**src/rtl/pipeline_half_buffer_arbiter_pkg.sv**
```systemverilog
// Shared constants and helpers for the half-buffer round-robin arbiter.
// The optional packet lock is enabled by PIPELINE_HALF_BUFFER_ARBITER_PACKET_LOCK_EN.
package pipeline_arbiter_pkg;

  // Lock-state encoding: idle means every producer may be arbitrated.
  localparam logic LOCK_IDLE = 1'b0;
  localparam logic LOCK_HELD = 1'b1;

  function automatic int unsigned clog2(input int unsigned value);
    int unsigned r;
    r = 0;
    while ((64'd1 << r) < 64'(value)) r++;
    return r;
  endfunction

  // Pointer value after reset, so that producer 0 is scanned first.
  function automatic int unsigned reset_pointer(input int unsigned input_count);
    return input_count - 1;
  endfunction

endpackage

```
**src/rtl/pipeline_half_buffer_arbiter_if.sv**
```systemverilog
// Producer-side and consumer-side handshake bundle of the arbiter.
interface pipeline_half_buffer_arbiter_if #(
  parameter int unsigned WORD_WIDTH   = 8,
  parameter int unsigned INPUT_COUNT  = 4,
  parameter int unsigned SOURCE_WIDTH = 2
);
  logic [INPUT_COUNT-1:0]            in_valid;
  logic [INPUT_COUNT-1:0]            in_ready;
  logic [INPUT_COUNT*WORD_WIDTH-1:0] in_data;
  logic [INPUT_COUNT-1:0]            in_last;
  logic                              out_valid;
  logic                              out_ready;
  logic [WORD_WIDTH-1:0]             out_data;
  logic [SOURCE_WIDTH-1:0]           out_source;
  logic                              out_last;

  modport master (
    output in_valid, in_data, in_last, out_ready,
    input  in_ready, out_valid, out_data, out_source, out_last
  );

  modport slave (
    input  in_valid, in_data, in_last, out_ready,
    output in_ready, out_valid, out_data, out_source, out_last
  );
endinterface

```
**src/rtl/pipeline_half_buffer_arbiter_select.sv**
```systemverilog
// Combinational round-robin scan starting just after last_grant.
module round_robin_select #(
  parameter int unsigned INPUT_COUNT  = 4,
  parameter int unsigned SOURCE_WIDTH = 2
) (
  input  logic [INPUT_COUNT-1:0]  request,
  input  logic [SOURCE_WIDTH-1:0] last_grant,
  output logic [INPUT_COUNT-1:0]  grant,
  output logic [SOURCE_WIDTH-1:0] grant_index,
  output logic                    grant_valid
);

  always_comb begin
    int unsigned idx;
    grant       = '0;
    grant_index = '0;
    grant_valid = 1'b0;
    idx         = 0;
    for (int unsigned off = 1; off <= INPUT_COUNT; off++) begin
      idx = (32'(last_grant) + off) % INPUT_COUNT;
      if (!grant_valid && request[idx]) begin
        grant[idx]  = 1'b1;
        grant_index = SOURCE_WIDTH'(idx);
        grant_valid = 1'b1;
      end
    end
  end

endmodule

```
**src/rtl/pipeline_half_buffer_arbiter.sv**
```systemverilog
// Round-robin arbiter feeding one half-buffer register; in_ready never depends on out_ready.
// Optional packet lock: define PIPELINE_HALF_BUFFER_ARBITER_PACKET_LOCK_EN.
module pipeline_half_buffer_arbiter
  import pipeline_arbiter_pkg::*;
#(
  parameter int unsigned           WORD_WIDTH   = 8,
  parameter int unsigned           INPUT_COUNT  = 4,
  parameter int unsigned           SOURCE_WIDTH = 2,
  parameter logic [WORD_WIDTH-1:0] RESET_VALUE  = '0
) (
  input logic                            clock,
  input logic                            clear_n,
  pipeline_half_buffer_arbiter_if.slave  bus
);

  localparam logic [SOURCE_WIDTH-1:0] PTR_RESET = SOURCE_WIDTH'(reset_pointer(INPUT_COUNT));

  logic                    full_q;
  logic [WORD_WIDTH-1:0]   data_q;
  logic [SOURCE_WIDTH-1:0] source_q;
  logic [SOURCE_WIDTH-1:0] last_grant_q;

  logic [INPUT_COUNT-1:0]  eligible_c;
  logic [INPUT_COUNT-1:0]  req_c;
  logic [INPUT_COUNT-1:0]  grant_c;
  logic [SOURCE_WIDTH-1:0] grant_idx_c;
  logic                    grant_any_c;
  logic [WORD_WIDTH-1:0]   load_word_c;

`ifdef PIPELINE_HALF_BUFFER_ARBITER_PACKET_LOCK_EN
  logic                    lock_q;
  logic [SOURCE_WIDTH-1:0] lock_owner_q;
  logic                    last_q;
  logic                    load_last_c;

  // While a packet is open only its owner is eligible, valid or not.
  always_comb begin
    eligible_c = bus.in_valid;
    if (lock_q != LOCK_IDLE) eligible_c = bus.in_valid & (INPUT_COUNT'(1) << lock_owner_q);
  end

  always_comb begin
    load_last_c = 1'b0;
    for (int unsigned k = 0; k < INPUT_COUNT; k++)
      if (grant_c[k]) load_last_c = bus.in_last[k];
  end

  always_ff @(posedge clock or negedge clear_n) begin
    if (!clear_n) begin
      lock_q       <= LOCK_IDLE;
      lock_owner_q <= '0;
      last_q       <= 1'b0;
    end else if (!full_q && grant_any_c) begin
      lock_q       <= load_last_c ? LOCK_IDLE : LOCK_HELD;
      lock_owner_q <= grant_idx_c;
      last_q       <= load_last_c;
    end
  end

  assign bus.out_last = last_q;
`else
  logic unused_in_last;

  assign eligible_c     = bus.in_valid;
  assign unused_in_last = ^bus.in_last;
  assign bus.out_last   = 1'b0;
`endif

  // No requests reach the scan while the buffer is full or reset is held.
  assign req_c = (full_q || !clear_n) ? '0 : eligible_c;

  round_robin_select #(
    .INPUT_COUNT  (INPUT_COUNT),
    .SOURCE_WIDTH (SOURCE_WIDTH)
  ) u_select (
    .request     (req_c),
    .last_grant  (last_grant_q),
    .grant       (grant_c),
    .grant_index (grant_idx_c),
    .grant_valid (grant_any_c)
  );

  always_comb begin
    load_word_c = '0;
    for (int unsigned k = 0; k < INPUT_COUNT; k++)
      if (grant_c[k]) load_word_c = bus.in_data[k*WORD_WIDTH +: WORD_WIDTH];
  end

  always_ff @(posedge clock or negedge clear_n) begin
    if (!clear_n) begin
      full_q       <= 1'b0;
      data_q       <= RESET_VALUE;
      source_q     <= '0;
      last_grant_q <= PTR_RESET;
    end else if (full_q) begin
      if (bus.out_ready) full_q <= 1'b0;
    end else if (grant_any_c) begin
      full_q       <= 1'b1;
      data_q       <= load_word_c;
      source_q     <= grant_idx_c;
      last_grant_q <= grant_idx_c;
    end
  end

  assign bus.in_ready   = grant_c;
  assign bus.out_valid  = full_q;
  assign bus.out_data   = data_q;
  assign bus.out_source = source_q;

endmodule
```
**src/flat_wrapper.sv**
```systemverilog
// flat-port wrapper written by rule: the top's interface ports become plain ports
module pipeline_half_buffer_arbiter_flat import pipeline_arbiter_pkg::*;
#(
  parameter int unsigned           WORD_WIDTH   = 8,
  parameter int unsigned           INPUT_COUNT  = 4,
  parameter int unsigned           SOURCE_WIDTH = 2,
  parameter logic [WORD_WIDTH-1:0] RESET_VALUE  = '0
)
  (clock, clear_n, bus_in_valid, bus_in_data, bus_in_last, bus_out_ready, bus_in_ready, bus_out_valid, bus_out_data, bus_out_source, bus_out_last);
  pipeline_half_buffer_arbiter_if #(.WORD_WIDTH(WORD_WIDTH), .INPUT_COUNT(INPUT_COUNT), .SOURCE_WIDTH(SOURCE_WIDTH)) bus_i ();
  input logic clock;
  input logic clear_n;
  input wire logic [$bits(bus_i.in_valid)-1:0] bus_in_valid;
  input wire logic [$bits(bus_i.in_data)-1:0] bus_in_data;
  input wire logic [$bits(bus_i.in_last)-1:0] bus_in_last;
  input wire logic [$bits(bus_i.out_ready)-1:0] bus_out_ready;
  output wire logic [$bits(bus_i.in_ready)-1:0] bus_in_ready;
  output wire logic [$bits(bus_i.out_valid)-1:0] bus_out_valid;
  output wire logic [$bits(bus_i.out_data)-1:0] bus_out_data;
  output wire logic [$bits(bus_i.out_source)-1:0] bus_out_source;
  output wire logic [$bits(bus_i.out_last)-1:0] bus_out_last;
  assign bus_i.in_valid = bus_in_valid;
  assign bus_i.in_data = bus_in_data;
  assign bus_i.in_last = bus_in_last;
  assign bus_i.out_ready = bus_out_ready;
  assign bus_in_ready = bus_i.in_ready;
  assign bus_out_valid = bus_i.out_valid;
  assign bus_out_data = bus_i.out_data;
  assign bus_out_source = bus_i.out_source;
  assign bus_out_last = bus_i.out_last;
  pipeline_half_buffer_arbiter #(.WORD_WIDTH(WORD_WIDTH), .INPUT_COUNT(INPUT_COUNT), .SOURCE_WIDTH(SOURCE_WIDTH), .RESET_VALUE(RESET_VALUE)) u_core (.clock(clock), .clear_n(clear_n), .bus(bus_i));
endmodule
```
**config.mk**
```make
export PLATFORM = ihp-sg13g2
export DESIGN_NAME = pipeline_half_buffer_arbiter_flat
export DESIGN_NICKNAME = d
export VERILOG_FILES = /design/src/rtl/pipeline_half_buffer_arbiter_pkg.sv /design/src/rtl/pipeline_half_buffer_arbiter_if.sv /design/src/rtl/pipeline_half_buffer_arbiter_select.sv /design/src/rtl/pipeline_half_buffer_arbiter.sv /design/src/flat_wrapper.sv
export SDC_FILE = /design/constraint.sdc
export NUM_CORES = 1
export LEC_CHECK = 0
export BUFFER_PORTS_ARGS = -buffer_cell sg13g2_buf_2
export CAP_MARGIN = 20
export CORE_ASPECT_RATIO = 0.75
export CORE_MARGIN = 20
export CORE_UTILIZATION = 47
export DETAILED_ROUTE_END_ITERATION = 6
export PLACE_DENSITY_LB_ADDON = 0.1
export SLEW_MARGIN = 5
export SYNTH_ARGS = -nofsm -noshare
export SYNTH_HDL_FRONTEND = slang
export SYNTH_SLANG_ARGS = --single-unit
```
**constraint.sdc**
```tcl
create_clock -name clock -period 1 [get_ports clock]
set_input_delay 0.1 -clock clock [delete_from_list [all_inputs] [get_ports clock]]
set_output_delay 0.1 -clock clock [all_outputs]
set_load 0.05 [all_outputs]
```
# Yosys cells after proc, flatten, opt, wreduce, memory -nomap -nowiden
# Cells that the tools add are included.
# totals
reg_bits,13
in_bits,43
out_inout_bits,16
# classes
addsub,4
magnitude_cmp,8
n_mux,36
bitwise,4
reduce_logical,13
# op_table
cell,count
$mux 8,4
$mux 4,5
$mux 1,15
$lt 2x3->1 const B,4
$or 4x4->4,3
$bmux 1 s2,4
$demux 1 s2,4
$ge 2x1->1 const B,4
$mux 2,4
$logic_and 1x1->1,7
$add 2x1->2 const B,2
$add 2x2->2 const B,2
$logic_not 1->1,4
$reduce_and 2->1,1
$logic_or 1x1->1,1
$not 1->1,1

# Depth between registers and ports, before layout
# Gate-level depths: netlist of the first run.
# logic_depth
ltp_word,19
mapped_depth,8
depth_no_buf,5

# Modules after synthesis
# Synthesis of the first run repeated with hierarchy kept, for this count alone.
# hier_totals
hier_cells,133
hier_area_um2,1808.7
# modules_own_cells
mod,n_inst,cells_each,area_per_inst_um2,seq_area_each_um2
pipeline_half_buffer_arbiter,1,96,1465.8,636.9
round_robin_select,1,37,342.9,0.0

# Worst setup path before layout of the first run
# OpenSTA, ideal clock, no wires.
# synth_timing
kind,reg-to-output
startpoint,reg u_core.full_q (netlist: u_core.bus.out_valid)
endpoint,out bus_in_ready[1]
arrival_time_ns,1.252
required_time_ns,0.900
path_slack_ns,-0.352
path_stages_with_launch,6
path_buffers,0
cell_sequence,dfrbpq_1 > nand2b_1 > nor2_1 > a22oi_1 > a21oi_1 > nor3_1
# synth_between
elab_chain_len,14
elab_cells_between_ends,26
# synth_lines
element,line_no,rtl
"start, declared",pipeline_half_buffer_arbiter.sv:18,logic full_q;
"start signal, assigned",pipeline_half_buffer_arbiter.sv:91,full_q <= 1'b0;
"start signal, assigned",pipeline_half_buffer_arbiter.sv:96,if (bus.out_ready) full_q <= 1'b0;
"start signal, assigned",pipeline_half_buffer_arbiter.sv:98,full_q <= 1'b1;
$logic_or 1x1->1 *,pipeline_half_buffer_arbiter.sv:70,assign req_c = (full_q || !clear_n) ? '0 : eligible_c;
$mux 4 *,pipeline_half_buffer_arbiter.sv:70,
$bmux 1 s2,pipeline_half_buffer_arbiter_select.sv:21,if (!grant_valid && request[idx]) begin
$mux 1 (implied by the code),pipeline_half_buffer_arbiter_select.sv:21,
$mux 1,pipeline_half_buffer_arbiter_select.sv:21,
$logic_not 1->1,pipeline_half_buffer_arbiter_select.sv:21,
$logic_and 1x1->1,pipeline_half_buffer_arbiter_select.sv:21,
$mux 1,pipeline_half_buffer_arbiter_select.sv:21,
$logic_not 1->1,pipeline_half_buffer_arbiter_select.sv:21,
$logic_and 1x1->1,pipeline_half_buffer_arbiter_select.sv:21,
$mux 1,pipeline_half_buffer_arbiter_select.sv:21,
$logic_not 1->1,pipeline_half_buffer_arbiter_select.sv:21,
$logic_and 1x1->1,pipeline_half_buffer_arbiter_select.sv:21,
$mux 4 *,pipeline_half_buffer_arbiter_select.sv:21,
"end, declared",flat_wrapper.sv:17,output wire logic [$bits(bus_i.in_ready)-1:0] bus_in_ready;
# Every way passes the cells marked *; elsewhere a longest branch is shown, timed or not. The select of a mux whose other input is x is not followed.

# Worst setup path after layout of the first run
# layout_timing
startpoint,reg u_core.last_grant_q[1]
endpoint,out bus_in_ready[1]
# layout_between
elab_chain_len,13
elab_cells_between_ends,48
# layout_lines
element,line_no,rtl
"start, declared",pipeline_half_buffer_arbiter.sv:21,logic [SOURCE_WIDTH-1:0] last_grant_q;
"start signal, assigned",pipeline_half_buffer_arbiter.sv:101,last_grant_q <= grant_idx_c;
"parallel branches: the longest is 12 deep, another holds $lt 2x3->1",--,
$mux 4 *,pipeline_half_buffer_arbiter_select.sv:21,
# Every way passes the cells marked *. The select of a mux whose other input is x is not followed.

==> results of run 1 <==
## flip-flops by register name, indices dropped and copies added, names as in the netlist
signal and count:
u_core.last_grant_q 2, u_core.bus.out_data 8, u_core.bus.out_valid 1, u_core.bus.out_source 2
## repair_timing
item	in CTS	in global routing
endpoints found under the setup margin	16	17
pin swaps	9	4
hold endpoints to repair	0	0
setup buffers	7	4
cloned	0	0
gates resized for setup	19	6
## routing by layer
layer | GRT usage | vias to the layer above
Metal5 | 0 | -
Metal4 | 0.001450 | 0
Metal3 | 0.1370 | 121
Metal2 | 0.2131 | 914
Metal1 | - | 995
## Yosys cell counts, drive strengths merged
master,count
buf,24
inv,23
o21ai,21
a22oi,18
and3,16
and4,16
a21oi,15
dfrbpq,13
nor4,10
nand4,9
nand2b,8
a21o,5
nand3b,4
a221oi,3
and2,3
nor2,3
nor2b,3
nor3,3
nand2,2
nand3,2
or2,2
mux4,1
or4,1
tielo,1
## cells in the final DEF (no fill, tap or decap), drive strengths merged
master,instances
nand3b,4
buf,133
and4,16
and2,3
tielo,1
nand2b,8
or2,2
or4,1
nand3,2
nand4,9
dfrbpq,13
nor2,3
and3,16
mux4,1
o21ai,21
a22oi,18
nor2b,3
a21o,5
nor3,3
inv,24
a21oi,15
nor4,10
a221oi,3
nand2,2
## where the power goes
part | total (uW) | switching (uW) | internal (uW)
sequential | 1200 | 116 | 1090
combinational | 2520 | 1470 | 1050
clock | 224 | 110 | 114
total | 3950 | 1700 | 2250
## area by class of cell
class                   count  area (um2)  area share
tie cells                   1       7.258    0.001942
repair buffers            130        1225      0.3277
multi-input cells         145        1686      0.4510
inverters                  23       128.8     0.03447
clock inverters             1       5.443    0.001456
clock buffers               3       43.55     0.01165
flip-flops and latches     13       642.3      0.1718
## how the worst max path moves through the flow
stage                     slack (ns)                                  to  cells past startpoint                                from
after global routing           -0.36                     bus_in_ready[1]                      6  u_core.last_grant_q[0]$_DFFE_PN1P_
final                          -0.30                     bus_in_ready[1]                      6  u_core.last_grant_q[1]$_DFFE_PN1P_
after detailed placement       -0.19  u_core.bus.out_data[7]$_DFFE_PN0P_                      7  u_core.last_grant_q[0]$_DFFE_PN1P_
after floorplan                 -0.1  u_core.bus.out_data[0]$_DFFE_PN0P_                      6      u_core.bus.out_valid$_DFF_PN0_
after CTS                      -0.20  u_core.bus.out_data[7]$_DFFE_PN0P_                      7  u_core.last_grant_q[0]$_DFFE_PN1P_
after global placement         -0.15  u_core.bus.out_data[4]$_DFFE_PN0P_                      7  u_core.last_grant_q[0]$_DFFE_PN1P_
## worst max-delay path: stages, from the launching register on
cell	delay, ns
dfrbpq_2	0.22
buf_4	0.12
nand3b_1	0.12
a22oi_1	0.20
a21oi_2	0.13
nor3_2	0.11
buf_8	0.12
## cells by family (layout without fill, tap and decap cells)
| logic type | count (synthesis) | after routing |
|---|---|---|
| compound gates | 62 | 62 |
| buf+inv | 47 | 157 |
| other cells | 1 | 1 |
| flops | 13 | 13 |
| mux | 1 | 1 |
| simple gates | 82 | 82 |
## stage by stage
step                instance area (um2)  hold WS, ns
finish                             3738      0.05813
global route                       3738      0.04745
CTS                                3701      0.04501
detailed placement                 3491       0.2350
global placement                   3491       0.2370
floorplan                          2685       0.1738
==> flow_metrics.tcl, run 1 <==
set metrics [dict create \
    cts_buffers 3 \
    netlist.area_leader.share 0.2420 \
    drv_fanout 0 \
    synth_area_mm2 0.002633 \
    clock_latency_ns 0.18 \
    ys_warn_count 1 \
    whs_endpoint "u_core.bus.out_valid$_DFF_PN0_" \
    p_leak_uw 0.1183 \
    power.density_mw_per_mm2 1055 \
    port_buffers 53 \
    core-area_mm2 0.005196 \
    die_w_um 126.4 \
    dr.pass1.iters 4 \
    min_delay_path_depth 2 \
    status "finished with violations" \
    syn_avg_cell_area_um2 12.78 \
    drt-metal2-wl_um 3969 \
    syn_inst 206 \
    gp_congestion 0.5325 \
    ys_ff_latch 13 \
    end_kind "primary output" \
    rsz0062_at_grt "true" \
    grt_pass1_vias 1979 \
    timing.rr.start "u_core.last_grant_q[0]$_DFFE_PN1P_" \
    num-fill-cells 255 \
    stdcell_count 316 \
    top_layer_used "Metal4" \
    rows 16 \
    r2r_slack_ns -0.22 \
    synth.area.mux_share 0.01448 \
    syn_nets 249 \
    slew_headroom 0.9071 \
    fp.dieArea_mm2 0.01325 \
    via_per_inst 6.424 \
    post-place-cells 303 \
    drt-wirelength-per-cell_um 26.37 \
    p_total_uw 3945 \
    synth_area_leaders "dfrbpq_1 (24%), and4_1 (8.8%), and3_1 (7.7%)" \
    criticalPathCategory "reg2out" \
    synth-simple-area-share 0.3612 \
    htreeDepth 1 \
    drtIter0Drc 164 \
    tns_ns -3.194 \
    period_minus_slack_ns 1.302 \
    syn2layout_area_growth_pct 41.97 \
    routed_wl_um 8332 \
    detail-route-antenna-nets 0 \
    start_kind "register" \
    r2r-end "u_core.bus.out_data[5]$_DFFE_PN0P_" \
    path_clk_slew_ns 0.05 \
    fin_crit_sh 1.302 \
    grt_first_pass_wirelength_um 12750 \
    synth-xor-area-share 0 \
    hold_viol_final 0 \
    clk_path_buf_depth 2 \
    dp_slack_ns -0.1908 \
    vias 2030 \
    grt_usage 0.08536 \
    drive_above_1_share 0.3291 \
    finalMaxSlewViolations 0 \
    violations "setup timing" \
    n_antenna_cell 0 \
    cts_root_buf "buf_4" \
    grt_max_degree 9 \
    setup_violations 16 \
    die_h_um 104.8 \
    layout.nets 360 \
    cts_sinks 13 \
    critPathRequiredTime_ns 0.90 \
    ys_seq_area_frac 0.2420 \
    hold_buffers 0 \
    hold_class "in2reg" \
    worst_pin_slew_ns 0.2331 \
    maxCapViolations 0 \
    setup_ws_ns -0.3024 \
    dr_wl_metal4_um 535 \
    tap_cells 0 \
    r2r_cells 7 \
    wl_metal3_um 3827 \
    cp.arrival_ns 1.20 \
    vdd.ir_drop.worst_uv 7918 \
    ys_types 30 \
    yosysTopAreaCell "dfrbpq_1" \
    fmaxAchievable_mhz 767.8 \
    io_pins 59 \
    clock_skew_ns 0.002714 \
    synth_compound_area_frac 0.2431 \
    cp_max_fo 6 \
    worstHoldStart "bus_out_ready" \
    post-dp-hpwl_um 6730 \
    fin_util 0.7193 \
    grt-ovfl-total 0 \
    antenna_found_initial 0 \
    initial_core_util 0.5066 \
    drc 0 \
    cts_tree "done" \
    synth_comb_area_leader "simple AND/OR/NAND/NOR gates" \
]
Note: power is estimated with default switching activity, not from simulation.
==> run 2: changes to the inputs <==
--- a/config.mk
+++ b/config.mk
@@ -11,6 +11,7 @@
 export CORE_MARGIN = 20
 export CORE_UTILIZATION = 47
 export DETAILED_ROUTE_END_ITERATION = 6
+export MAX_ROUTING_LAYER = Metal4
 export PLACE_DENSITY_LB_ADDON = 0.1
 export SLEW_MARGIN = 5
 export SYNTH_ARGS = -nofsm -noshare
==> run 2 against run 1 <==
  * The flow still finishes with violations (setup timing)
  * Power rose by 0.34%
  * Core utilization rose by 0.45 points
  * Sequential power barely moved
  * Routed wire length rose by 1.3%
  * Sequential cell count did not move
  * Sequential share of layout area fell by 0.11 points
  * Critical path type unchanged
  * Critical endpoint unchanged
==> flow_metrics.tcl, run 2 (synthesis results as in run 1) <==
set metrics [dict create \
    status "finished with violations" \
    violations "setup timing" \
    worst_pin_slew_ns 0.2392 \
    r2r-end "u_core.bus.out_data[2]$_DFFE_PN0P_" \
    die_w_um 126.4 \
    antenna_found_initial 0 \
    stdcell_area_mm2 0.003761 \
    final_common_cell "buf_2" \
    r2r_slack_ns -0.29 \
    cts_buffers 3 \
    grt.metal2_usage 0.2109 \
    n_antenna_cell 0 \
    drt-wirelength-per-cell_um 26.53 \
    detail-route-antenna-nets 0 \
    hold_buffers 0 \
    finalMaxSlewViolations 0 \
    vdd.ir_drop.worst_uv 7852 \
    crit_path_start "u_core.last_grant_q[0]$_DFFE_PN1P_" \
    initial_core_util 0.5066 \
    largest_reg_flops 8 \
    routed_wl_um 8437 \
    rsz0062_at_grt "true" \
    clock_latency_ns 0.18 \
    power.density_mw_per_mm2 1052 \
    post-place-cells 303 \
    ff_latch_area_um2 642.3 \
    vias 2031 \
    cp.arrival_ns 1.20 \
    crit_slowest_cell "dfrbpq_2" \
    timing.rr.start "u_core.last_grant_q[0]$_DFFE_PN1P_" \
    rows 16 \
    worstHoldStart "bus_out_ready" \
    multi_input_area_mm2 0.001696 \
    whs_endpoint "u_core.bus.out_valid$_DFF_PN0_" \
    crit_chain "or2_1 > a21o_1 > a22oi_1 > a21oi_2 > nor3_2 > buf_8" \
    via_per_inst 6.387 \
    cp_max_fo 8 \
    drc 0 \
    grt_max_degree 9 \
    r2r_cells 8 \
    io_pins 59 \
    drive_above_1_share 0.3270 \
    tns_ns -3.435 \
    slew_headroom 0.9046 \
    busiest_layer "Metal2" \
    fmaxAchievable_mhz 768.4 \
    start_kind "register" \
    num-fill-cells 257 \
    dr.pass1.iters 4 \
    fin_crit_sh 1.301 \
    gp_congestion 0.6608 \
    clock_skew_ns 0.002919 \
    fp.dieArea_mm2 0.01325 \
    criticalPathCategory "reg2out" \
    htreeDepth 1 \
    critPathMaxStageDelay_ns 0.22 \
    post-dp-hpwl_um 6730 \
    setup_violations 17 \
    clk_path_buf_depth 2 \
    port_buffers 53 \
    grt-ovfl-total 0 \
    syn2layout_area_growth_pct 42.87 \
    path_clk_slew_ns 0.05 \
    core-area_mm2 0.005196 \
    cts_tree "done" \
    mostFrequentLayoutCells "buf_2 (67), buf_1 (52), inv_1 (22)" \
    hold_viol_final 0 \
    grt_first_pass_wirelength_um 12740 \
    cp_num_buf_inv 1 \
    path_delay_family "compound AO/OA/AOI/OAI gates" \
    drtIter0Drc 163 \
    end_kind "primary output" \
    cts_sinks 13 \
    drv_fanout 0 \
    setup_ws_ns -0.3015 \
    fin_hold_ws_ns 0.05852 \
    layout.nets 362 \
    grt_usage 0.1188 \
    critPathRequiredTime_ns 0.90 \
    place_area_mm2 0.003491 \
    maxCapViolations 0 \
    hold_class "in2reg" \
    use_metal4 0.002537 \
    stdcell_count 318 \
    die_h_um 104.8 \
    tap_cells 0 \
    period_minus_slack_ns 1.301 \
    grt_pass1_vias 1997 \
    min_delay_path_depth 2 \
    grt_use_metal3 0.1367 \
    p_leak_uw 0.1161 \
    cts_root_buf "buf_4" \
]
[run 2: changes by cell type in the layout (fill, tap and decap cells not counted), sizes merged]
cell / change
buf: +2
[run 2: area by class of cell]
type,count,area share
Clock buffer,3,0.01158
Clock inverter,1,0.001447
Inverter,23,0.03425
Multi-Input combinational cell,145,0.4510
Sequential cell,13,0.1708
Tie cell,1,0.001930
Timing Repair Buffer,132,0.3290
[run 2: layer usage]
layer   vias to the layer above  wire, um
Metal5                        -         0
Metal1                      998         -
Metal4                        0       669
Metal2                      908      3926
Metal3                      125      3841
[run 2: metrics by stage]
step | utilization | total power (uW) | setup WS, ns
2_1_floorplan | - | 2691 | -0.09624
3_3_place_gp | 0.6718 | 3404 | -0.1517
3_5_place_dp | 0.6718 | 3478 | -0.1908
4_1_cts | 0.7123 | 3851 | -0.2010
5_1_grt | 0.7238 | 4195 | -0.3734
6_report | 0.7238 | 3958 | -0.3015
[run 2: power breakdown]
part / internal [uW] / total, uW / switching [uW]
clock: 114 / 223 / 109
sequential: 1090 / 1200 / 114
combinational: 1050 / 2540 / 1480
total: 2250 / 3960 / 1710
[run 2: timing repair]
action	4_1_cts	5_1_grt
setup buffers	7	6
resized for setup	19	6
gates cloned	0	0
pin swaps	9	5
setup endpoints to repair	16	17
[run 2: how the worst max path moves through the flow]
stage,cells past startpoint,endpoint,slack (ns)
floorplan,6,u_core.bus.out_data[0]$_DFFE_PN0P_,-0.1
global placement,7,u_core.bus.out_data[4]$_DFFE_PN0P_,-0.15
detailed placement,7,u_core.bus.out_data[7]$_DFFE_PN0P_,-0.19
CTS,7,u_core.bus.out_data[7]$_DFFE_PN0P_,-0.20
global route,6,bus_in_ready[1],-0.37
finish,6,bus_in_ready[1],-0.30
